This design was run with a modified .lib file in place of the original IHP SG13G2 PDK's. Gate delays, capacitances and power were changed (see the excerpt below), so these are not the results of the original IHP SG13G2. The PDK's .lef, .gds and wire RC files are unchanged.

File: config.mk
export PLATFORM = ihp-sg13g2
export DESIGN_NAME = hi_lo_seq_multiplier_flat
export DESIGN_NICKNAME = d
export VERILOG_FILES = /design/src/rtl/hi_lo_seq_multiplier_if.sv /design/src/rtl/hi_lo_seq_multiplier.sv /design/src/flat_wrapper.sv
export SDC_FILE = /design/constraint.sdc
export NUM_CORES = 1
export LEC_CHECK = 0
export BUFFER_PORTS_ARGS = -buffer_cell sg13g2_buf_4
export CORE_ASPECT_RATIO = 1.1
export CORE_UTILIZATION = 50
export DETAILED_ROUTE_END_ITERATION = 10
export LIB_FILES = /design/modified/sg13g2_stdcell_typ_1p20V_25C.lib
export PLACE_DENSITY_LB_ADDON = 0.25
export SYNTH_ARGS = -nofsm -noshare
export SYNTH_HDL_FRONTEND = slang
export SYNTH_SLANG_ARGS = --single-unit
File: constraint.sdc
create_clock -name clock -period 3.44 [get_ports clock]
set_clock_uncertainty 0.2 [all_clocks]
set_input_delay 0 -clock clock [delete_from_list [all_inputs] [get_ports clock]]
set_output_delay 0 -clock clock [all_outputs]
set_load 0.05 [all_outputs]
File: src/rtl/hi_lo_seq_multiplier_if.sv
// Operand/result handshake bundle for hi_lo_seq_multiplier.
// The master side issues operand pairs and consumes products; the slave is the multiplier.
interface hi_lo_seq_multiplier_if #(
   parameter int WIDTH = 16
);
   logic             io_in_valid;
   logic             io_in_ready;
   logic [WIDTH-1:0] io_A;
   logic [WIDTH-1:0] io_B;
   logic             io_signed;
   logic             io_out_valid;
   logic             io_out_ready;
   logic [WIDTH-1:0] io_Hi;
   logic [WIDTH-1:0] io_Lo;

   modport master (
      output io_in_valid, io_A, io_B, io_signed, io_out_ready,
      input  io_in_ready, io_out_valid, io_Hi, io_Lo
   );

   modport slave (
      input  io_in_valid, io_A, io_B, io_signed, io_out_ready,
      output io_in_ready, io_out_valid, io_Hi, io_Lo
   );
endinterface

File: src/rtl/hi_lo_seq_multiplier.sv
// Iterative shift-add WIDTH x WIDTH multiplier with Hi/Lo product halves and ready/valid on both sides.
// Define HILO_SIGNED_EN to honour io_signed (two's-complement operands); otherwise all operands are unsigned.
//
// state | meaning
// IDLE  | ready for an operand pair (io_in_ready=1)
// BUSY  | WIDTH shift-add iterations
// FIX   | one cycle: optional sign correction, product latched to Hi/Lo
// DONE  | product presented (io_out_valid=1) until io_out_ready
module hi_lo_seq_multiplier #(
   parameter int WIDTH = 16
) (
   input  logic                  clock,
   input  logic                  reset,
   hi_lo_seq_multiplier_if.slave bus
);
   localparam int               CNT_W    = $clog2(WIDTH + 1);
   localparam logic [CNT_W-1:0] CNT_INIT = CNT_W'(WIDTH);
   localparam logic [CNT_W-1:0] CNT_ONE  = CNT_W'(1);

   typedef enum logic [1:0] {IDLE, BUSY, FIX, DONE} state_t;

   state_t               state_q;
   logic [WIDTH-1:0]     mcand_q;
   logic [WIDTH-1:0]     mplier_q;
   logic [2*WIDTH-1:0]   acc_q;
   logic [CNT_W-1:0]     cnt_q;
   logic [WIDTH-1:0]     hi_q;
   logic [WIDTH-1:0]     lo_q;

   logic [WIDTH-1:0]     a_mag_d;
   logic [WIDTH-1:0]     b_mag_d;
   logic [WIDTH-1:0]     addend_d;
   logic [WIDTH:0]       sum_d;
   logic [2*WIDTH-1:0]   acc_step_d;
   logic [2*WIDTH-1:0]   acc_fix_d;

`ifdef HILO_SIGNED_EN
   logic neg_d;
   logic neg_q;

   // Magnitudes fit in WIDTH unsigned bits, so -MIN is representable and MIN*MIN is exact.
   always_comb begin
      a_mag_d = bus.io_A;
      b_mag_d = bus.io_B;
      neg_d   = 1'b0;
      if (bus.io_signed) begin
         if (bus.io_A[WIDTH-1]) a_mag_d = -bus.io_A;
         if (bus.io_B[WIDTH-1]) b_mag_d = -bus.io_B;
         neg_d = bus.io_A[WIDTH-1] ^ bus.io_B[WIDTH-1];
      end
   end

   always_ff @(posedge clock or negedge reset) begin
      if (!reset)                                    neg_q <= 1'b0;
      else if (state_q == IDLE && bus.io_in_valid)   neg_q <= neg_d;
   end

   assign acc_fix_d = neg_q ? -acc_q : acc_q;
`else
   logic unused_signed;

   assign a_mag_d       = bus.io_A;
   assign b_mag_d       = bus.io_B;
   assign acc_fix_d     = acc_q;
   assign unused_signed = bus.io_signed;
`endif

   // Add into the upper half with carry kept, then shift the whole accumulator right.
   always_comb begin
      addend_d   = mplier_q[0] ? mcand_q : '0;
      sum_d      = {1'b0, acc_q[2*WIDTH-1:WIDTH]} + {1'b0, addend_d};
      acc_step_d = {sum_d, acc_q[WIDTH-1:1]};
   end

   always_ff @(posedge clock or negedge reset) begin
      if (!reset) begin
         state_q  <= IDLE;
         mcand_q  <= '0;
         mplier_q <= '0;
         acc_q    <= '0;
         cnt_q    <= '0;
         hi_q     <= '0;
         lo_q     <= '0;
      end else begin
         case (state_q)
            IDLE: begin
               if (bus.io_in_valid) begin
                  mcand_q  <= a_mag_d;
                  mplier_q <= b_mag_d;
                  acc_q    <= '0;
                  cnt_q    <= CNT_INIT;
                  state_q  <= BUSY;
               end
            end
            BUSY: begin
               acc_q    <= acc_step_d;
               mplier_q <= mplier_q >> 1;
               cnt_q    <= cnt_q - CNT_ONE;
               if (cnt_q == CNT_ONE) state_q <= FIX;
            end
            FIX: begin
               hi_q    <= acc_fix_d[2*WIDTH-1:WIDTH];
               lo_q    <= acc_fix_d[WIDTH-1:0];
               state_q <= DONE;
            end
            DONE: begin
               if (bus.io_out_ready) begin
                  hi_q    <= '0;
                  lo_q    <= '0;
                  state_q <= IDLE;
               end
            end
            default: state_q <= IDLE;
         endcase
      end
   end

   assign bus.io_in_ready  = (state_q == IDLE);
   assign bus.io_out_valid = (state_q == DONE);
   assign bus.io_Hi        = hi_q;
   assign bus.io_Lo        = lo_q;
endmodule
File: src/flat_wrapper.sv
// flat-port wrapper written by rule: the top's interface ports become plain ports
module hi_lo_seq_multiplier_flat 
#(
   parameter int WIDTH = 16
)
  (clock, reset, bus_io_in_valid, bus_io_A, bus_io_B, bus_io_signed, bus_io_out_ready, bus_io_in_ready, bus_io_out_valid, bus_io_Hi, bus_io_Lo);
  hi_lo_seq_multiplier_if #(.WIDTH(WIDTH)) bus_i ();
  input  logic clock;
  input  logic reset;
  input wire logic [$bits(bus_i.io_in_valid)-1:0] bus_io_in_valid;
  input wire logic [$bits(bus_i.io_A)-1:0] bus_io_A;
  input wire logic [$bits(bus_i.io_B)-1:0] bus_io_B;
  input wire logic [$bits(bus_i.io_signed)-1:0] bus_io_signed;
  input wire logic [$bits(bus_i.io_out_ready)-1:0] bus_io_out_ready;
  output wire logic [$bits(bus_i.io_in_ready)-1:0] bus_io_in_ready;
  output wire logic [$bits(bus_i.io_out_valid)-1:0] bus_io_out_valid;
  output wire logic [$bits(bus_i.io_Hi)-1:0] bus_io_Hi;
  output wire logic [$bits(bus_i.io_Lo)-1:0] bus_io_Lo;
  assign bus_i.io_in_valid = bus_io_in_valid;
  assign bus_i.io_A = bus_io_A;
  assign bus_i.io_B = bus_io_B;
  assign bus_i.io_signed = bus_io_signed;
  assign bus_i.io_out_ready = bus_io_out_ready;
  assign bus_io_in_ready = bus_i.io_in_ready;
  assign bus_io_out_valid = bus_i.io_out_valid;
  assign bus_io_Hi = bus_i.io_Hi;
  assign bus_io_Lo = bus_i.io_Lo;
  hi_lo_seq_multiplier #(.WIDTH(WIDTH)) u_core (.clock(clock), .reset(reset), .bus(bus_i));
endmodule
File: ihp-sg13g2_excerpts/config.mk
# Some lines of ihp-sg13g2/config.mk
# The design's config.mk overrides what is set with ?=.
export DONT_USE_CELLS += \
sg13g2_lgcp_1 \
sg13g2_sighold \
sg13g2_slgcp_1 \
sg13g2_dfrbp_2
export IO_PLACER_V ?= Metal2
export IO_PLACER_H ?= Metal3
export CORE_MARGIN ?= 17.5
export PLACE_DENSITY ?= 0.65
export MIN_ROUTING_LAYER    ?= Metal2
export MAX_ROUTING_LAYER    ?= Metal5
File: ihp-sg13g2_excerpts/tech.lef
# Some lines of ihp-sg13g2/lef/sg13g2_tech.lef
LAYER Metal1
  TYPE ROUTING ;
  DIRECTION HORIZONTAL ;
  PITCH 0.42 ;
  WIDTH 0.16 ;
END Metal1
LAYER Metal2
  TYPE ROUTING ;
  DIRECTION VERTICAL ;
  PITCH 0.48 ;
  WIDTH 0.20 ;
END Metal2
LAYER Metal3
  TYPE ROUTING ;
  DIRECTION HORIZONTAL ;
  PITCH 0.42 ;
  WIDTH 0.20 ;
END Metal3
LAYER Metal4
  TYPE ROUTING ;
  DIRECTION VERTICAL ;
  PITCH 0.48 ;
  WIDTH 0.20 ;
END Metal4
LAYER Metal5
  TYPE ROUTING ;
  DIRECTION HORIZONTAL ;
  PITCH 0.42 ;
  WIDTH 0.20 ;
END Metal5
# Some lines of ihp-sg13g2/lef/sg13g2_stdcell.lef
SITE CoreSite
  CLASS CORE ;
  SIZE 0.48 BY 3.78 ;
END CoreSite
File: ihp-sg13g2_excerpts/setRC.tcl
# Some lines of ihp-sg13g2/setRC.tcl
# kohm/um and pF/um, for estimates until the routed wires are extracted.
set_layer_rc -layer Metal2 -resistance 2.53519E-03 -capacitance 1.69121E-04
set_layer_rc -layer Metal3 -resistance 1.54329E-03 -capacitance 1.82832E-04
set_layer_rc -layer Metal4 -resistance 6.31424E-04 -capacitance 1.66454E-04
set_layer_rc -layer Metal5 -resistance 6.84051E-04 -capacitance 8.57431E-05
set_wire_rc -signal -resistance 2.07259E-03 -capacitance 1.73072E-04
set_wire_rc -clock -resistance 2.48603E-03 -capacitance 1.44812E-04
File: ihp-sg13g2_excerpts/modified/cells.lib
/* modified .lib: these are not the original PDK's values */
/* Excerpt of the modified library that the flow read. It holds, for a selection of cell families,
   the type with the most instances after synthesis of run 1. Some cells of the worst setup path
   after synthesis of run 1 are included. Delay tables are given for some arcs of that path, cut to
   the rows and columns near its slews and loads. Of an arc's conditions, only those that set its
   delay on the path are kept. Further tables are examples, with their first few index points only.
   Other cells, attributes and tables are omitted. */
/* /design/modified/sg13g2_stdcell_typ_1p20V_25C.lib (modified) */
library (sg13g2_stdcell_typ_1p20V_25C) {
  delay_model : table_lookup;
  capacitive_load_unit (1,pf);
  leakage_power_unit : "1pW";
  time_unit : "1ns";
  voltage_unit : "1V";
  input_threshold_pct_fall : 50;
  input_threshold_pct_rise : 50;
  nom_voltage : 1.2;
  output_threshold_pct_fall : 50;
  output_threshold_pct_rise : 50;
  slew_lower_threshold_pct_fall : 20;
  slew_lower_threshold_pct_rise : 20;
  slew_upper_threshold_pct_fall : 80;
  slew_upper_threshold_pct_rise : 80;
  power_lut_template (POWER_7x7ds1) {
    variable_1 : input_transition_time;
    variable_2 : total_output_net_capacitance;
  }
  lu_table_template (TIMING_DELAY_7x7ds1) {
    variable_1 : input_net_transition;
    variable_2 : total_output_net_capacitance;
  }
  power_lut_template (passive_POWER_7x1ds1) {
    variable_1 : input_transition_time;
  }
  cell (sg13g2_a22oi_1) {
    area : 10.8486;
    cell_leakage_power : 93.0396;
    pin (Y) {
      direction : "output";
      function : "!((A1*A2)+(B1*B2))";
      timing () {
        related_pin : "A2";
        timing_sense : negative_unate;
        timing_type : combinational;
        when : "(A1 * B1)";
        cell_fall (TIMING_DELAY_7x7ds1) {
          index_1 ("0.0186, 0.0966");
          index_2 ("0.001, 0.0234");
          values ( \
            "0.0440279, 0.13045", \
            "0.0714997, 0.164422" \
          );
        }
      }
      timing () {
        related_pin : "B1";
        timing_sense : negative_unate;
        timing_type : combinational;
        when : "(A1 * !A2)";
        cell_rise (TIMING_DELAY_7x7ds1) {
          index_1 ("0.0966, 0.174");
          index_2 ("0.001, 0.0234");
          values ( \
            "0.0797102, 0.204957", \
            "0.0986922, 0.236267" \
          );
        }
      }
      internal_power () {
        related_pin : "B2";
        rise_power (POWER_7x7ds1) {
          index_1 ("0.0186, 0.0966, 0.174");
          index_2 ("0.001, 0.0234, 0.039");
          values ( \
            "0.00290148, 0.00317546, 0.00316223", \
            "0.00260456, 0.00292192, 0.00298967", \
            "0.00266332, 0.00290016, 0.00289059" \
          );
        }
      }
    }
    pin (A1) {
      direction : "input";
      capacitance : 0.00366226;
    }
    pin (A2) {
      direction : "input";
      capacitance : 0.00365291;
    }
    pin (B1) {
      direction : "input";
      capacitance : 0.00358469;
    }
    pin (B2) {
      direction : "input";
      capacitance : 0.00355816;
    }
  }
  cell (sg13g2_and2_1) {
    area : 9.072;
    cell_leakage_power : 127.977;
    pin (X) {
      direction : "output";
      function : "(A*B)";
      timing () {
        related_pin : "A";
        timing_sense : positive_unate;
        timing_type : combinational;
        cell_rise (TIMING_DELAY_7x7ds1) {
          index_1 ("0.0186, 0.0966, 0.174");
          index_2 ("0.001, 0.0234");
          values ( \
            "0.0391155, 0.0796984", \
            "0.0581074, 0.0992645", \
            "0.0705705, 0.112215" \
          );
        }
      }
    }
    pin (A) {
      direction : "input";
      capacitance : 0.00289852;
    }
    pin (B) {
      direction : "input";
      capacitance : 0.00289118;
    }
  }
  cell (sg13g2_buf_1) {
    area : 7.2576;
    cell_leakage_power : 77.2219;
    pin (X) {
      direction : "output";
      function : "A";
    }
    pin (A) {
      direction : "input";
      capacitance : 0.00285187;
    }
  }
  cell (sg13g2_buf_16) {
    area : 45.36;
    pin (X) {
      direction : "output";
      function : "A";
      timing () {
        related_pin : "A";
        timing_sense : positive_unate;
        timing_type : combinational;
        cell_rise (TIMING_DELAY_7x7ds1) {
          index_1 ("0.0186, 0.0966");
          index_2 ("0.001, 0.3744");
          values ( \
            "0.0335818, 0.0779652", \
            "0.056166, 0.101266" \
          );
        }
      }
    }
    pin (A) {
      direction : "input";
      capacitance : 0.0214829;
    }
  }
  cell (sg13g2_dfrbpq_1) {
    area : 48.9888;
    cell_leakage_power : 408.413;
    pin (Q) {
      direction : "output";
      function : "IQ";
      timing () {
        related_pin : "CLK";
        timing_sense : non_unate;
        timing_type : rising_edge;
        cell_rise (TIMING_DELAY_7x7ds1) {
          index_1 ("0.0186, 0.0966");
          index_2 ("0.001, 0.0234");
          values ( \
            "0.154749, 0.21934", \
            "0.191944, 0.257105" \
          );
        }
      }
    }
    pin (CLK) {
      direction : "input";
      capacitance : 0.00373907;
      internal_power () {
        rise_power (passive_POWER_7x1ds1) {
          index_1 ("0.0186, 0.0966, 0.174");
          values ( \
            "0.0106049, 0.0102341, 0.0102594" \
          );
        }
      }
    }
    pin (D) {
      direction : "input";
      capacitance : 0.00191649;
    }
    pin (RESET_B) {
      direction : "input";
      capacitance : 0.00686699;
    }
    ff (IQ,IQN) {
      clear : "RESET_B'";
      clocked_on : "CLK";
      next_state : "D";
    }
  }
  cell (sg13g2_inv_1) {
    area : 5.4432;
    cell_leakage_power : 60.4831;
    pin (Y) {
      direction : "output";
      function : "!(A)";
      timing () {
        related_pin : "A";
        timing_sense : negative_unate;
        timing_type : combinational;
        cell_rise (TIMING_DELAY_7x7ds1) {
          index_1 ("0.0186, 0.0966, 0.174");
          index_2 ("0.001, 0.0234");
          values ( \
            "0.0133671, 0.055183", \
            "0.0258917, 0.0827964", \
            "0.0321485, 0.10467" \
          );
        }
      }
    }
    pin (A) {
      direction : "input";
      capacitance : 0.00355564;
    }
  }
  cell (sg13g2_mux2_1) {
    area : 18.144;
    cell_leakage_power : 246.339;
    pin (X) {
      direction : "output";
      function : "(!S*A0)+(S*A1)";
      timing () {
        related_pin : "A0";
        timing_sense : positive_unate;
        timing_type : combinational;
        cell_rise (TIMING_DELAY_7x7ds1) {
          index_1 ("0.0186, 0.0966");
          index_2 ("0.001, 0.0234, 0.039");
          values ( \
            "0.0466575, 0.0883638, 0.114579", \
            "0.0676308, 0.109534, 0.135806" \
          );
        }
      }
    }
    pin (A0) {
      direction : "input";
      capacitance : 0.00339227;
    }
    pin (A1) {
      direction : "input";
      capacitance : 0.00351922;
    }
    pin (S) {
      direction : "input";
      capacitance : 0.00616138;
    }
  }
  cell (sg13g2_nand2_1) {
    area : 7.2576;
    cell_leakage_power : 51.9972;
    pin (Y) {
      direction : "output";
      function : "!(A*B)";
    }
    pin (A) {
      direction : "input";
      capacitance : 0.00277049;
    }
    pin (B) {
      direction : "input";
      capacitance : 0.002859;
    }
  }
  cell (sg13g2_nand4_1) {
    area : 10.8864;
    pin (Y) {
      direction : "output";
      function : "!(A*B*C*D)";
      timing () {
        related_pin : "D";
        timing_sense : negative_unate;
        timing_type : combinational;
        cell_fall (TIMING_DELAY_7x7ds1) {
          index_1 ("0.0186, 0.0966");
          index_2 ("0.001, 0.0234");
          values ( \
            "0.0547512, 0.172187", \
            "0.071804, 0.19139" \
          );
        }
      }
    }
    pin (A) {
      direction : "input";
      capacitance : 0.00275619;
    }
    pin (B) {
      direction : "input";
      capacitance : 0.00288993;
    }
    pin (C) {
      direction : "input";
      capacitance : 0.00290791;
    }
    pin (D) {
      direction : "input";
      capacitance : 0.00287937;
    }
  }
  cell (sg13g2_nor2_1) {
    area : 7.2576;
    cell_leakage_power : 85.4112;
    pin (Y) {
      direction : "output";
      function : "!(A+B)";
      timing () {
        related_pin : "A";
        timing_sense : negative_unate;
        timing_type : combinational;
        cell_rise (TIMING_DELAY_7x7ds1) {
          index_1 ("0.0186, 0.0966");
          index_2 ("0.001, 0.0234");
          values ( \
            "0.0264272, 0.108938", \
            "0.0413347, 0.128545" \
          );
        }
      }
    }
    pin (A) {
      direction : "input";
      capacitance : 0.00386166;
    }
    pin (B) {
      direction : "input";
      capacitance : 0.00370721;
    }
  }
  cell (sg13g2_o21ai_1) {
    area : 9.072;
    cell_leakage_power : 115.242;
    pin (Y) {
      direction : "output";
      function : "!((A1+A2)*B1)";
      timing () {
        related_pin : "A2";
        timing_sense : negative_unate;
        timing_type : combinational;
        cell_fall (TIMING_DELAY_7x7ds1) {
          index_1 ("0.0186, 0.0966");
          index_2 ("0.001, 0.0234");
          values ( \
            "0.042075, 0.14303", \
            "0.0669452, 0.180553" \
          );
        }
      }
      internal_power () {
        related_pin : "B1";
        rise_power (POWER_7x7ds1) {
          index_1 ("0.0186, 0.0966");
          index_2 ("0.001, 0.0234, 0.039");
          values ( \
            "0.00160531, 0.00209212, 0.00208489", \
            "0.00145993, 0.00186839, 0.00190533" \
          );
        }
      }
    }
    pin (A1) {
      direction : "input";
      capacitance : 0.00384357;
    }
    pin (A2) {
      direction : "input";
      capacitance : 0.00380828;
    }
    pin (B1) {
      direction : "input";
      capacitance : 0.00365898;
    }
  }
  cell (sg13g2_or2_1) {
    area : 9.072;
    cell_leakage_power : 82.7244;
    pin (X) {
      direction : "output";
      function : "(A+B)";
    }
    pin (A) {
      direction : "input";
      capacitance : 0.00251812;
    }
    pin (B) {
      direction : "input";
      capacitance : 0.00234306;
    }
  }
  cell (sg13g2_or4_1) {
    area : 14.5152;
    pin (X) {
      direction : "output";
      function : "(A+B+C+D)";
      timing () {
        related_pin : "C";
        timing_sense : positive_unate;
        timing_type : combinational;
        cell_rise (TIMING_DELAY_7x7ds1) {
          index_1 ("0.0186, 0.0966");
          index_2 ("0.001, 0.0234, 0.039");
          values ( \
            "0.0512027, 0.105502, 0.140874", \
            "0.0832429, 0.138104, 0.173491" \
          );
        }
      }
    }
    pin (A) {
      direction : "input";
      capacitance : 0.00263961;
    }
    pin (B) {
      direction : "input";
      capacitance : 0.00254709;
    }
    pin (C) {
      direction : "input";
      capacitance : 0.00251368;
    }
    pin (D) {
      direction : "input";
      capacitance : 0.00242994;
    }
  }
  cell (sg13g2_xnor2_1) {
    area : 14.5152;
    cell_leakage_power : 251.249;
    pin (Y) {
      direction : "output";
      function : "!(A^B)";
      timing () {
        related_pin : "A";
        timing_sense : non_unate;
        timing_type : combinational;
        cell_rise (TIMING_DELAY_7x7ds1) {
          index_1 ("0.0186, 0.0966, 0.174");
          index_2 ("0.001, 0.0234, 0.039");
          values ( \
            "0.0505884, 0.173366, 0.257003", \
            "0.0762022, 0.203282, 0.287257", \
            "0.0921139, 0.229121, 0.313822" \
          );
        }
      }
    }
    pin (A) {
      direction : "input";
      capacitance : 0.00702724;
    }
    pin (B) {
      direction : "input";
      capacitance : 0.00636039;
    }
  }
}
The following results are with the modified .lib, not the original.
* After elaboration in Yosys (flattened, before gate mapping)
Cells that the tools add are included.
** Storage, ports and cells
- Register bits :: 103
- Input bits :: 37
- Word-level logic and storage cells :: 37
** Operators by class
- Add/sub/neg operators :: 2
- Eq/ne operators :: 7
- Muxes and demuxes :: 14
- Reduce and logical (&&, ||, !) cells :: 7
** Operator list (count)
- 16-bit case mux with 2 select lines :: 3
- 32-bit case mux with 2 select lines :: 1
- 16-bit two-way mux :: 3
- 32-bit two-way mux :: 1
- 16-bit by 16-bit adder with 17-bit output :: 1
- 5-bit case mux with 2 select lines :: 1
- 2-bit case mux with 4 select lines :: 1
- 2-bit two-way mux :: 3
- 2-bit AND reduction :: 3
- 5-bit by 1-bit equality test with 1-bit output (second input constant) :: 1
- 5-bit two-way mux :: 1
- 5-bit by 1-bit subtractor with 5-bit output (second input constant) :: 1
- 2-bit equality test (second input constant) :: 2
- 2-bit inequality test (second input constant) :: 2
- 2-bit nonzero test :: 2
- 3-bit AND reduction :: 1
- 2-bit by 1-bit equality test with 1-bit output (second input constant) :: 1
- 2-bit logical NOT :: 1
- 2-bit by 1-bit inequality test with 1-bit output (second input constant) :: 1

* Longest topological paths before layout
Gate-level depths: netlist of run 1.
- Depth in word-level cells :: 3
- Depth in mapped cells :: 10
- Mapped depth without buffers :: 7

* Worst setup path before layout of run 1
No wires, ideal clock.
- Path type :: reg2reg
- From :: register u_core.acc_q[17] (netlist: u_core.acc_fix_d[17])
- To :: register u_core.acc_q[30] (netlist: u_core.acc_fix_d[30])
- Data arrival time :: 1.039 ns
- Slack :: 2.077 ns
- Stages on the path, launching flop included :: 9
- Clock period less this slack :: 1.363 ns
- Path through :: dfrbpq_1 -> buf_16 -> a22oi_1 -> or4_2 -> a21oi_2 -> o21ai_1 -> a22oi_1 -> or4_1 -> nand4_1
** On the way
- Longest elaborated chain between the ends :: 2
** RTL lines
- start: declaration :: RTL line hi_lo_seq_multiplier.sv:25 : logic [2*WIDTH-1:0] acc_q;
- start signal: assignment :: RTL line hi_lo_seq_multiplier.sv:96 : acc_q <= acc_step_d;
- 16-bit by 16-bit adder with 17-bit output :: RTL line hi_lo_seq_multiplier.sv:71 : sum_d = {1'b0, acc_q[2*WIDTH-1:WIDTH]} + {1'b0, addend_d};
- 32-bit case mux with 2 select lines :: RTL line hi_lo_seq_multiplier.sv:85 : case (state_q)
No other way between the ends.
A chain may end at the register's enable or synchronous reset.

* Worst setup path in the final report of run 1
- From :: register u_core.mplier_q[0]
- To :: register u_core.acc_q[31] (netlist: u_core.acc_fix_d[31])
** On the way
- Longest elaborated chain between the ends :: 3
** RTL lines
- start: declaration :: RTL line hi_lo_seq_multiplier.sv:24 : logic [WIDTH-1:0] mplier_q;
- start signal: assignment :: RTL line hi_lo_seq_multiplier.sv:89 : mplier_q <= b_mag_d;
- start signal: assignment :: RTL line hi_lo_seq_multiplier.sv:97 : mplier_q <= mplier_q >> 1;
- 16-bit two-way mux :: RTL line hi_lo_seq_multiplier.sv:70 : addend_d = mplier_q[0] ? mcand_q : '0;
- 16-bit by 16-bit adder with 17-bit output :: RTL line hi_lo_seq_multiplier.sv:71
- 32-bit case mux with 2 select lines :: RTL line hi_lo_seq_multiplier.sv:85
No other way between the ends.

* Cells and area after synthesis of run 1, for the excerpt's cell types
** Cells by type
- dfrbpq_1 :: count 103, area of all instances 5045.8 µm²
- a22oi_1 :: count 96, area of all instances 1041.5 µm²
- inv_1 :: count 68, area of all instances 370.1 µm²
- o21ai_1 :: count 51, area of all instances 462.7 µm²
- nand2_1 :: count 44, area of all instances 319.3 µm²
- buf_1 :: count 31, area of all instances 225.0 µm²
- nor2_1 :: count 30, area of all instances 217.7 µm²
- mux2_1 :: count 14, area of all instances 254.0 µm²
- xnor2_1 :: count 13, area of all instances 188.7 µm²
- and2_1 :: count 9, area of all instances 81.6 µm²
- or2_1 :: count 5, area of all instances 45.4 µm²
- or4_1 :: count 4, area of all instances 58.1 µm²
- nand4_1 :: count 3, area of all instances 32.7 µm²
- buf_16 :: count 2, area of all instances 90.7 µm²
- types not in the excerpt (19) :: count 123, area of all instances 1418.9 µm²
- total :: count 596, area of all instances 9852.2 µm²

* Worst setup path after synthesis of run 1, arc by arc
No wires, ideal clock.
** Launch
- Path type :: reg2reg
- Launch clock arrival :: 0.0000 ns
** Arcs
- dfrbpq_1 :: pins CLK->Q, transitions rise->rise, input transition 0.0000 ns, fanout 1, load capacitance 0.0218 pF, arc delay 0.2058 ns, output arrival 0.2058 ns
- buf_16 :: pins A->X, transitions rise->rise, input transition 0.0962 ns, fanout 7, load capacitance 0.0281 pF, arc delay 0.0593 ns, output arrival 0.2652 ns
- a22oi_1 :: pins A2->Y, transitions rise->fall, input transition 0.0148 ns, fanout 3, load capacitance 0.0103 pF, arc delay 0.0785 ns, output arrival 0.3437 ns
- or4_2 :: pins A->X, transitions fall->fall, input transition 0.0842 ns, fanout 3, load capacitance 0.0141 pF, arc delay 0.2299 ns, output arrival 0.5736 ns
- a21oi_2 :: pins A1->Y, transitions fall->rise, input transition 0.0574 ns, fanout 2, load capacitance 0.0078 pF, arc delay 0.0689 ns, output arrival 0.6425 ns
- o21ai_1 :: pins A2->Y, transitions rise->fall, input transition 0.0556 ns, fanout 4, load capacitance 0.0178 pF, arc delay 0.1341 ns, output arrival 0.7765 ns
- a22oi_1 :: pins B1->Y, transitions fall->rise, input transition 0.1334 ns, fanout 2, load capacitance 0.0055 pF, arc delay 0.1153 ns, output arrival 0.8918 ns
- or4_1 :: pins C->X, transitions rise->rise, input transition 0.0928 ns, fanout 1, load capacitance 0.0030 pF, arc delay 0.0866 ns, output arrival 0.9784 ns
- nand4_1 :: pins D->Y, transitions rise->fall, input transition 0.0226 ns, fanout 1, load capacitance 0.0019 pF, arc delay 0.0605 ns, output arrival 1.0389 ns
** End of the path
- Data arrival time :: 1.0389 ns
- Data required time :: 3.1161 ns
- Slack :: 2.0772 ns

The following results are with the modified .lib, not the original.
==> results of run 1 <==
## synth_stat cells, types with 3 or more instances
cell type and instances:
buf_8 5, buf_2 3, nand2_1 44, nor4_1 6, nand2b_1 5, mux2_1 14, or4_1 4, a21oi_2 4
xnor2_1 13, inv_1 68, and2_1 9, nor3_1 18, buf_1 31, dfrbpq_1 103, a22oi_1 96, nand3_1 13
xor2_1 9, or2_1 5, nor2_1 30, o21ai_1 51, a221oi_1 3, and3_1 3, a21o_1 11, buf_4 9
nand4_1 3, nor2b_1 6, a21oi_1 21
## worst max-delay path, stage by stage, from the launching register on
cell and delay (ns):
dfrbpq_1 0.20, buf_1 0.10, inv_1 0.09, buf_1 0.12
and4_1 0.10, o21ai_1 0.08, nor4_1 0.17, a22oi_1 0.25
o21ai_1 0.16, a21o_1 0.12
## state kept, by name, indices dropped and copies added (netlist names)
name,count
u_core.bus.io_Hi,16
u_core.acc_fix_d,32
u_core.state_q,2
u_core.cnt_q,5
u_core.mplier_q,16
u_core.bus.io_Lo,16
u_core.mcand_q,16
## through the flow
step                utilization (%)  worst slack, ns
floorplan                         -             2.08
global placement               55.9             1.76
detailed placement             55.9             1.77
CTS                            65.6             1.74
global route                   65.6             1.63
finish                         65.6             1.73
## layer usage
layer	track usage [%]	share of wire [%]	vias up	wire length, microns
Metal1	-	-	2503	-
Metal2	22.8	54	2236	10400
Metal3	13.1	43	145	8240
Metal4	0.205	3.1	2	603
Metal5	0	0.062	-	12
## cell type report
type	count	area, sq um
sequential	103	5050
inverter	68	370
fill	907	6580
clock buffer	17	749
timing repair buffer	199	2530
clock inverter	9	49.0
multi-input combinational	374	3830
## cell families after synthesis
group           count (synthesis)  share of synthesized area (%)
buf+inv                       119                           9.91
compound gates                186                           19.7
flops                         103                           51.2
simple gates                  152                           13.4
mux                            14                           2.58
xor+xnor                       22                           3.24
## cell usage in the layout (no fill, tap or decap), types with 16 or more instances in the layout
cell type,n
buf_4,69
nand2_1,44
a21oi_1,21
buf_1,65
o21ai_1,51
dlygate4sd3_1,65
nor2_1,30
nor3_1,18
inv_1,77
dfrbpq_1,103
a22oi_1,96
buf_16,16
## power groups by stage
stage	clock network [mW]	logic, mW	registers (mW)
global placement	0	1.98	2.57
detailed placement	0	2.03	2.58
CTS	1.42	2.16	2.58
finish	1.40	2.17	2.58
global route	1.46	2.37	2.63
floorplan	0	1.53	2.63
## worst min path at each step
| stage | end | start | cells past startpoint |
|---|---|---|---|
| detailed placement | u_core.mcand_q[5] | bus_io_A[5] | 2 |
| CTS | u_core.state_q[1] | bus_io_out_ready | 5 |
| global route | u_core.state_q[1] | bus_io_out_ready | 5 |
| floorplan | u_core.mcand_q[12] | bus_io_A[12] | 2 |
| finish | u_core.mplier_q[10] | bus_io_B[10] | 4 |
| global placement | u_core.mcand_q[2] | bus_io_A[2] | 2 |
## timing repair
item                      CTS  global route
hold endpoints to repair   57             0
hold buffers               65             0
gates resized for setup     0             0
==> results.json, run 1 <==
{
  "num-nets-final": 800,
  "pin_count": 71,
  "synth.distinct_cells": 33,
  "vias": 4886,
  "p_switching_mw": 2.01,
  "worstRegToRegCells": 9,
  "start_util_pct": 51.4,
  "critPathArrivalTime_ns": 1.58,
  "fanout_violations": 1,
  "hold_viol_final": 0,
  "initialDrtViolationCount": 338,
  "crit_type": "flip-flop to flip-flop",
  "max_freq_mhz": 585,
  "synth_fp_nets": 633,
  "rsz0062_at_grt": "no",
  "r2r_slack_ns": 1.73,
  "p_sw_share_pct": 32.6,
  "synth-seq-cells": 103,
  "tapcell.inserted": 0,
  "synth_cells": 596,
  "seqPwrFrac_pct": 42.0,
  "worstPathRequired_ns": 3.31,
  "root_buffer": "buf_8",
  "comb_power_share_pct": 35.3,
  "ys_top_cells_by_area": "dfrbpq_1 51%, a22oi_1 11%, o21ai_1 4.7%, inv_1 3.8%, nand2_1 3.2%",
  "synth_top_area_cell": "dfrbpq_1",
  "grt_pass1_wl_microns": 31300,
  "dp.cells": 679,
  "portBuffers": 69,
  "min_period_ns": 1.71,
  "cts_max_level": 4,
  "synth_area_per_cell_sq_um": 16.5,
  "gp_congestion": 0.530,
  "startpoint": "u_core.mplier_q[0]",
  "clock-sinks": 103,
  "endpoint_kind": "flip-flop",
  "irDropWorstVdd_v": 0.0101,
  "drive_above_1_share_pct": 11.8,
  "violations": "fanout limit",
  "leakagePower_nw": 524,
  "grt_max_degree": 17,
  "pwr-share-clk_pct": 22.7,
  "dp.final_hpwl_microns": 13700,
  "grt_pass1_vias": 4919,
  "grtUsageTotal_pct": 8.74,
  "cts_tree": "built",
  "power_density_nw_per_um2": 489,
  "internal_power_mw": 4.14,
  "clockBufferDepth": 2,
  "synth_top_cell_area_share_pct": 51.2,
  "tns_ns": 0,
  "synthToLayoutAreaGrowth_pct": 27.7,
  "finalSetupViolations": 0,
  "die_area_sq_um": 30800,
  "slew_viol_final": 0,
  "viasPerCell": 6.35,
  "maxCapViolCount": 0,
  "fin_area_sq_um": 12600,
  "fin_crit_sh_pct": 49.7,
  "yosysSeqAreaShare_pct": 51.2,
  "maxSlewHeadroom_pct": 82.8,
  "coreArea_sq_um": 19200,
  "tightest_slew_ns": 0.432,
  "synth_area_sq_um": 9860,
  "cts_setup_buffers": 0,
  "reg2reg_from": "u_core.mplier_q[0]",
  "rows": 38,
  "clock_latency_ns": 0.19,
  "num_antenna_cells": 0,
  "clk_pin_slew_ns": 0.02,
  "die_w_microns": 169,
  "ant_nets": 0,
  "total_power_mw": 6.15,
  "hp-class": "input pin to flip-flop",
  "crit_fanout": 8,
  "synth_top_flop_cell": "dfrbpq_1",
  "whs_ns": 0.0324,
  "fin_cells": 770,
  "yosys_warnings": 1,
  "drc_errors": 0,
  "status": "complete, but fails checks",
  "grt-ovfl-total": 0,
  "dr.pass1.iters": 5,
  "crit_end": "u_core.acc_fix_d[31]",
  "routedWlPerCell_microns": 25.0,
  "reg2reg_to": "u_core.acc_fix_d[31]",
  "post_dp_cell_area_sq_um": 10700,
  "die_y_microns": 182,
  "numCtsBuffers": 17,
  "antenna_found_initial": 0,
  "startpoint_type": "flip-flop",
  "routed_wl_microns": 19300
}
(Power assumes the default switching activity.)
==> inputs of run 2 (changes only) <==
==> constraint.sdc (replaced) <==
create_clock -name clock -period 1.7 [get_ports clock]
set_clock_uncertainty 0.2 [all_clocks]
set_input_delay 0 -clock clock [delete_from_list [all_inputs] [get_ports clock]]
set_output_delay 0 -clock clock [all_outputs]
set_load 0.05 [all_outputs]
The following results are with the modified .lib, not the original.
==> results.json, run 2 (synthesized netlist as in run 1, its figures left out) <==
{
  "place_ws_ns": 0.160,
  "largest_reg_flops": 32,
  "layout_common_cells": "103 x dfrbpq_1, 96 x a22oi_1, 77 x inv_1, 69 x buf_4, 69 x buf_1",
  "internal_power_mw": 8.44,
  "grt_max_degree": 17,
  "dr.pass1.iters": 4,
  "clock_latency_ns": 0.19,
  "min_period_ns": 1.54,
  "routedWlPerCell_microns": 25.1,
  "dp.cells": 687,
  "gp_congestion": 0.526,
  "leakagePower_nw": 518,
  "coreArea_sq_um": 19200,
  "grt_pass1_wl_microns": 31600,
  "die_area_sq_um": 30800,
  "drc_errors": 0,
  "fin_area_sq_um": 12700,
  "slew_viol_final": 0,
  "cts_setup_buffers": 0,
  "hp-class": "input pin to flip-flop",
  "post_dp_cell_area_sq_um": 10800,
  "cts_max_level": 4,
  "maxSlewHeadroom_pct": 83.4,
  "dp.final_hpwl_microns": 13700,
  "critPathArrivalTime_ns": 1.41,
  "fin_crit_sh_pct": 90.5,
  "slowest_stage": "dfrbpq_1",
  "die_y_microns": 182,
  "clockBufferDepth": 2,
  "cts_hold_buf": 66,
  "num_antenna_cells": 0,
  "initialDrtViolationCount": 364,
  "critical_path_buf_inv_count": 1,
  "maxCapViolCount": 0,
  "status": "complete, but fails checks",
  "viasPerCell": 6.34,
  "num-nets-final": 809,
  "tns_ns": 0,
  "clk_pin_slew_ns": 0.02,
  "drive_above_1_share_pct": 12.2,
  "rsz0062_at_grt": "no",
  "seqPwrFrac_pct": 41.5,
  "antenna_found_initial": 0,
  "clock-sinks": 103,
  "grtUsageTotal_pct": 8.78,
  "pwr-share-clk_pct": 22.6,
  "p_switching_mw": 4.12,
  "fin_cells": 779,
  "multi_input_area_sq_um": 3830,
  "vias": 4937,
  "worstPathRequired_ns": 1.57,
  "irDropWorstVdd_v": 0.0237,
  "grt_pass1_vias": 4994,
  "finalSetupViolations": 0,
  "endpoint_kind": "flip-flop",
  "tapcell.inserted": 0,
  "cp_cell_sequence": "a22oi_1 -> nor4_1 -> nor3_1 -> nor4_1 -> a22oi_1 -> buf_1 -> o21ai_1 -> a21o_1",
  "numCtsBuffers": 17,
  "whs_ns": 0.0401,
  "startpoint_type": "flip-flop",
  "max_stage_delay_ns": 0.26,
  "portBuffers": 69,
  "pin_count": 71,
  "hold_viol_final": 0,
  "tightest_slew_ns": 0.416,
  "p_sw_share_pct": 32.8,
  "die_w_microns": 169,
  "path_delay_family": "compound AO/OA/AOI/OAI gates",
  "max_freq_mhz": 650,
  "synthToLayoutAreaGrowth_pct": 28.5,
  "comb_power_share_pct": 35.8,
  "routed_wl_microns": 19500,
  "power_density_nw_per_um2": 991,
  "crit_type": "flip-flop to flip-flop",
  "final-seq-area_sq_um": 5050,
  "rows": 38,
  "root_buffer": "buf_8",
  "violations": "fanout limit",
  "ant_nets": 0,
  "start_util_pct": 51.4,
  "nFillCells": 889,
  "crit_fanout": 7,
  "final_common_cell": "dfrbpq_1",
  "cts_tree": "built",
  "finalWorstSetupSlack_ns": 0.161,
  "grt-ovfl-total": 0,
  "fanout_violations": 1,
  "post_cts_resized": 0
}
==> run 2: cell types whose count changed in the layout (fill, tap and decap cells not counted), sizes merged <==
cell and delta:
buf +8, dlygate4sd3 +1
==> run 2: per-layer routing <==
| layer | vias to the layer above | GRT usage (%) | wire [microns] | share of wire (%) |
|---|---|---|---|---|
| Metal1 | 2530 | - | - | - |
| Metal2 | 2283 | 23.3 | 10700 | 55 |
| Metal3 | 119 | 12.9 | 8220 | 42 |
| Metal4 | 5 | 0.103 | 582 | 3.0 |
| Metal5 | - | 0 | 21 | 0.11 |
==> run 2: final timing paths <==
check,end,slack [ns],from,cells after the start
worst max register to register,u_core.acc_fix_d[31],0.16,u_core.acc_fix_d[16],8
min in group asynchronous,u_core.acc_fix_d[27],0.11,reset,3
max in group asynchronous,u_core.bus.io_Lo[12],0.86,reset,5
worst min-delay path,u_core.mplier_q[1],0.04,bus_io_B[1],4
worst max-delay path,u_core.acc_fix_d[31],0.16,u_core.acc_fix_d[16],8
worst min register to register,u_core.cnt_q[2],0.07,u_core.cnt_q[2],2
==> run 2: cell type report <==
cell class	count	area share (%)
Sequential cell	103	39.8
Timing Repair Buffer	208	20.7
Clock inverter	9	0.387
Clock buffer	17	5.92
Inverter	68	2.92
Multi-Input combinational cell	374	30.3
==> run 2: worst reg2reg max path, stage by stage, from the launching register on <==
cell,delay (ns)
dfrbpq_1,0.26
a22oi_1,0.13
nor4_1,0.15
nor3_1,0.07
nor4_1,0.19
a22oi_1,0.09
buf_1,0.10
o21ai_1,0.13
a21o_1,0.11
==> run 2: power groups by stage <==
stage,Clock (mW),Combinational (mW),Sequential (mW)
2_1_floorplan,0,3.10,5.33
3_3_place_gp,0,4.09,5.20
3_5_place_dp,0,4.18,5.22
4_1_cts,2.86,4.44,5.21
5_1_grt,2.97,4.89,5.32
6_report,2.84,4.50,5.21
==> run 2: per-stage QoR <==
step,utilization (%),power [mW]
after detailed placement,56.3,9.40
after global routing,66.1,13.2
final,66.1,12.6
after floorplan,-,8.43
after global placement,56.3,9.28
after CTS,66.1,12.5
==> inputs of run 3 (changes only) <==
--- a/config.mk
+++ b/config.mk
@@ -7,7 +7,7 @@
 export LEC_CHECK = 0
 export BUFFER_PORTS_ARGS = -buffer_cell sg13g2_buf_4
 export CORE_ASPECT_RATIO = 1.1
-export CORE_UTILIZATION = 50
+export CORE_UTILIZATION = 58
 export DETAILED_ROUTE_END_ITERATION = 10
 export LIB_FILES = /design/modified/sg13g2_stdcell_typ_1p20V_25C.lib
 export PLACE_DENSITY_LB_ADDON = 0.25
The following results are with the modified .lib, not the original.
==> results.json, run 3 (synthesized netlist as in run 1, its figures left out) <==
{
  "max_stage_delay_ns": 0.24,
  "grt_max_degree": 17,
  "vias": 5134,
  "rsz0062_at_grt": "no",
  "dr.pass1.iters": 4,
  "endpoint_kind": "flip-flop",
  "final_common_cell": "dfrbpq_1",
  "tightest_slew_ns": 0.322,
  "grt_pass1_vias": 5108,
  "total_power_mw": 11.6,
  "finalWorstSetupSlack_ns": 0.124,
  "leakagePower_nw": 337,
  "antenna_found_initial": 0,
  "pin_count": 71,
  "crit_type": "flip-flop to flip-flop",
  "whs_ns": 0.0146,
  "layout_common_cells": "103 x dfrbpq_1, 96 x a22oi_1, 77 x inv_1, 76 x dlygate4sd3_1, 71 x buf_4",
  "max_freq_mhz": 635,
  "cp_cell_sequence": "a22oi_1 -> nor4_1 -> nor3_1 -> nor4_1 -> a22oi_1 -> buf_1 -> o21ai_1 -> a21o_1",
  "portBuffers": 69,
  "startpoint_type": "flip-flop",
  "place_ws_ns": 0.154,
  "irDropWorstVdd_v": 0.0139,
  "tns_ns": 0,
  "crit_fanout": 6,
  "nFillCells": 639,
  "grt_pass1_wl_microns": 33200,
  "die_y_microns": 172,
  "die_w_microns": 159,
  "post_dp_cell_area_sq_um": 10800,
  "grt-ovfl-total": 0,
  "initialDrtViolationCount": 334,
  "maxSlewHeadroom_pct": 87.2,
  "cts_tree": "built",
  "drive_above_1_share_pct": 12.3,
  "fin_util_pct": 76.2,
  "dp.final_hpwl_microns": 13700,
  "status": "complete, but fails checks",
  "clock-sinks": 103,
  "num_antenna_cells": 0,
  "ant_nets": 0,
  "rows": 35,
  "finalSetupViolations": 0,
  "root_buffer": "buf_4",
  "maxCapViolCount": 0,
  "power_density_nw_per_um2": 933,
  "hp-class": "input pin to flip-flop",
  "synthToLayoutAreaGrowth_pct": 26.6,
  "critPathArrivalTime_ns": 1.47,
  "gp_congestion": 0.517,
  "routedWlPerCell_microns": 26.0,
  "hold_viol_final": 0,
  "whs_path_depth": 4,
  "num-nets-final": 819,
  "clock_latency_ns": 0.21,
  "fin_area_sq_um": 12500,
  "clk_pin_slew_ns": 0.02,
  "cts_max_level": 4,
  "multi_input_area_sq_um": 3830,
  "clockBufferDepth": 2,
  "worstRegToRegCells": 8,
  "fanout_violations": 1,
  "grtUsageTotal_pct": 10.4,
  "routed_wl_microns": 20500,
  "numCtsBuffers": 17,
  "worstPathRequired_ns": 1.59,
  "fin_cells": 789,
  "start_util_pct": 60.2,
  "dp.cells": 686,
  "violations": "fanout limit",
  "viasPerCell": 6.51,
  "fin_crit_sh_pct": 92.7,
  "min_period_ns": 1.58,
  "slowest_stage": "dfrbpq_1",
  "largest_reg_flops": 32,
  "slew_viol_final": 0,
  "coreArea_sq_um": 16400,
  "die_area_sq_um": 27400,
  "tapcell.inserted": 0,
  "drc_errors": 0,
  "final-seq-area_sq_um": 5050,
  "post_cts_resized": 0
}
run 3: changes by cell type in the layout (fill, tap and decap cells not counted), sizes merged:
cell         delta
dlygate4sd3    +10
run 3: per-layer routing:
layer	wire, microns	global-route usage, %
Metal5	17	0
Metal4	1340	0.597
Metal3	8180	14.2
Metal2	10900	28.9
run 3: path summary, 6_finish.rpt:
path | startpoint | endpoint | slack (ns)
max reg2reg | u_core.mcand_q[0] | u_core.acc_fix_d[31] | 0.12
min | bus_io_B[8] | u_core.mplier_q[8] | 0.01
min reg2reg | u_core.cnt_q[2] | u_core.cnt_q[2] | 0.07
min in group asynchronous | reset | u_core.mplier_q[11] | 0.08
max | u_core.mcand_q[0] | u_core.acc_fix_d[31] | 0.12
max in group asynchronous | reset | u_core.mcand_q[2] | 0.88
run 3: area by class of cell:
cell class | instances | share of cell area [%]
repair buffers | 218 | 22.3
clock inverters | 9 | 0.393
multi-input cells | 374 | 30.7
clock buffers | 17 | 3.14
flip-flops and latches | 103 | 40.4
inverters | 68 | 2.97
run 3: worst max-delay path: cells and delay by family (launching register included):
| family | cells | cell delay (ns) |
|---|---|---|
| compound gates | 4 | 0.52 |
| buf+inv | 1 | 0.09 |
| flops | 1 | 0.24 |
| simple gates | 3 | 0.42 |
run 3: repair_timing:
item,CTS,global route
setup endpoints to repair,0,1
hold buffers,76,0
hold endpoints to repair,76,0
setup buffers,0,1
run 3: where the power goes:
group	total, mW	internal [mW]	switching [mW]
combinational	4.71	2.09	2.62
sequential	5.21	4.53	0.677
clock	1.73	0.999	0.734
total	11.6	7.62	4.03
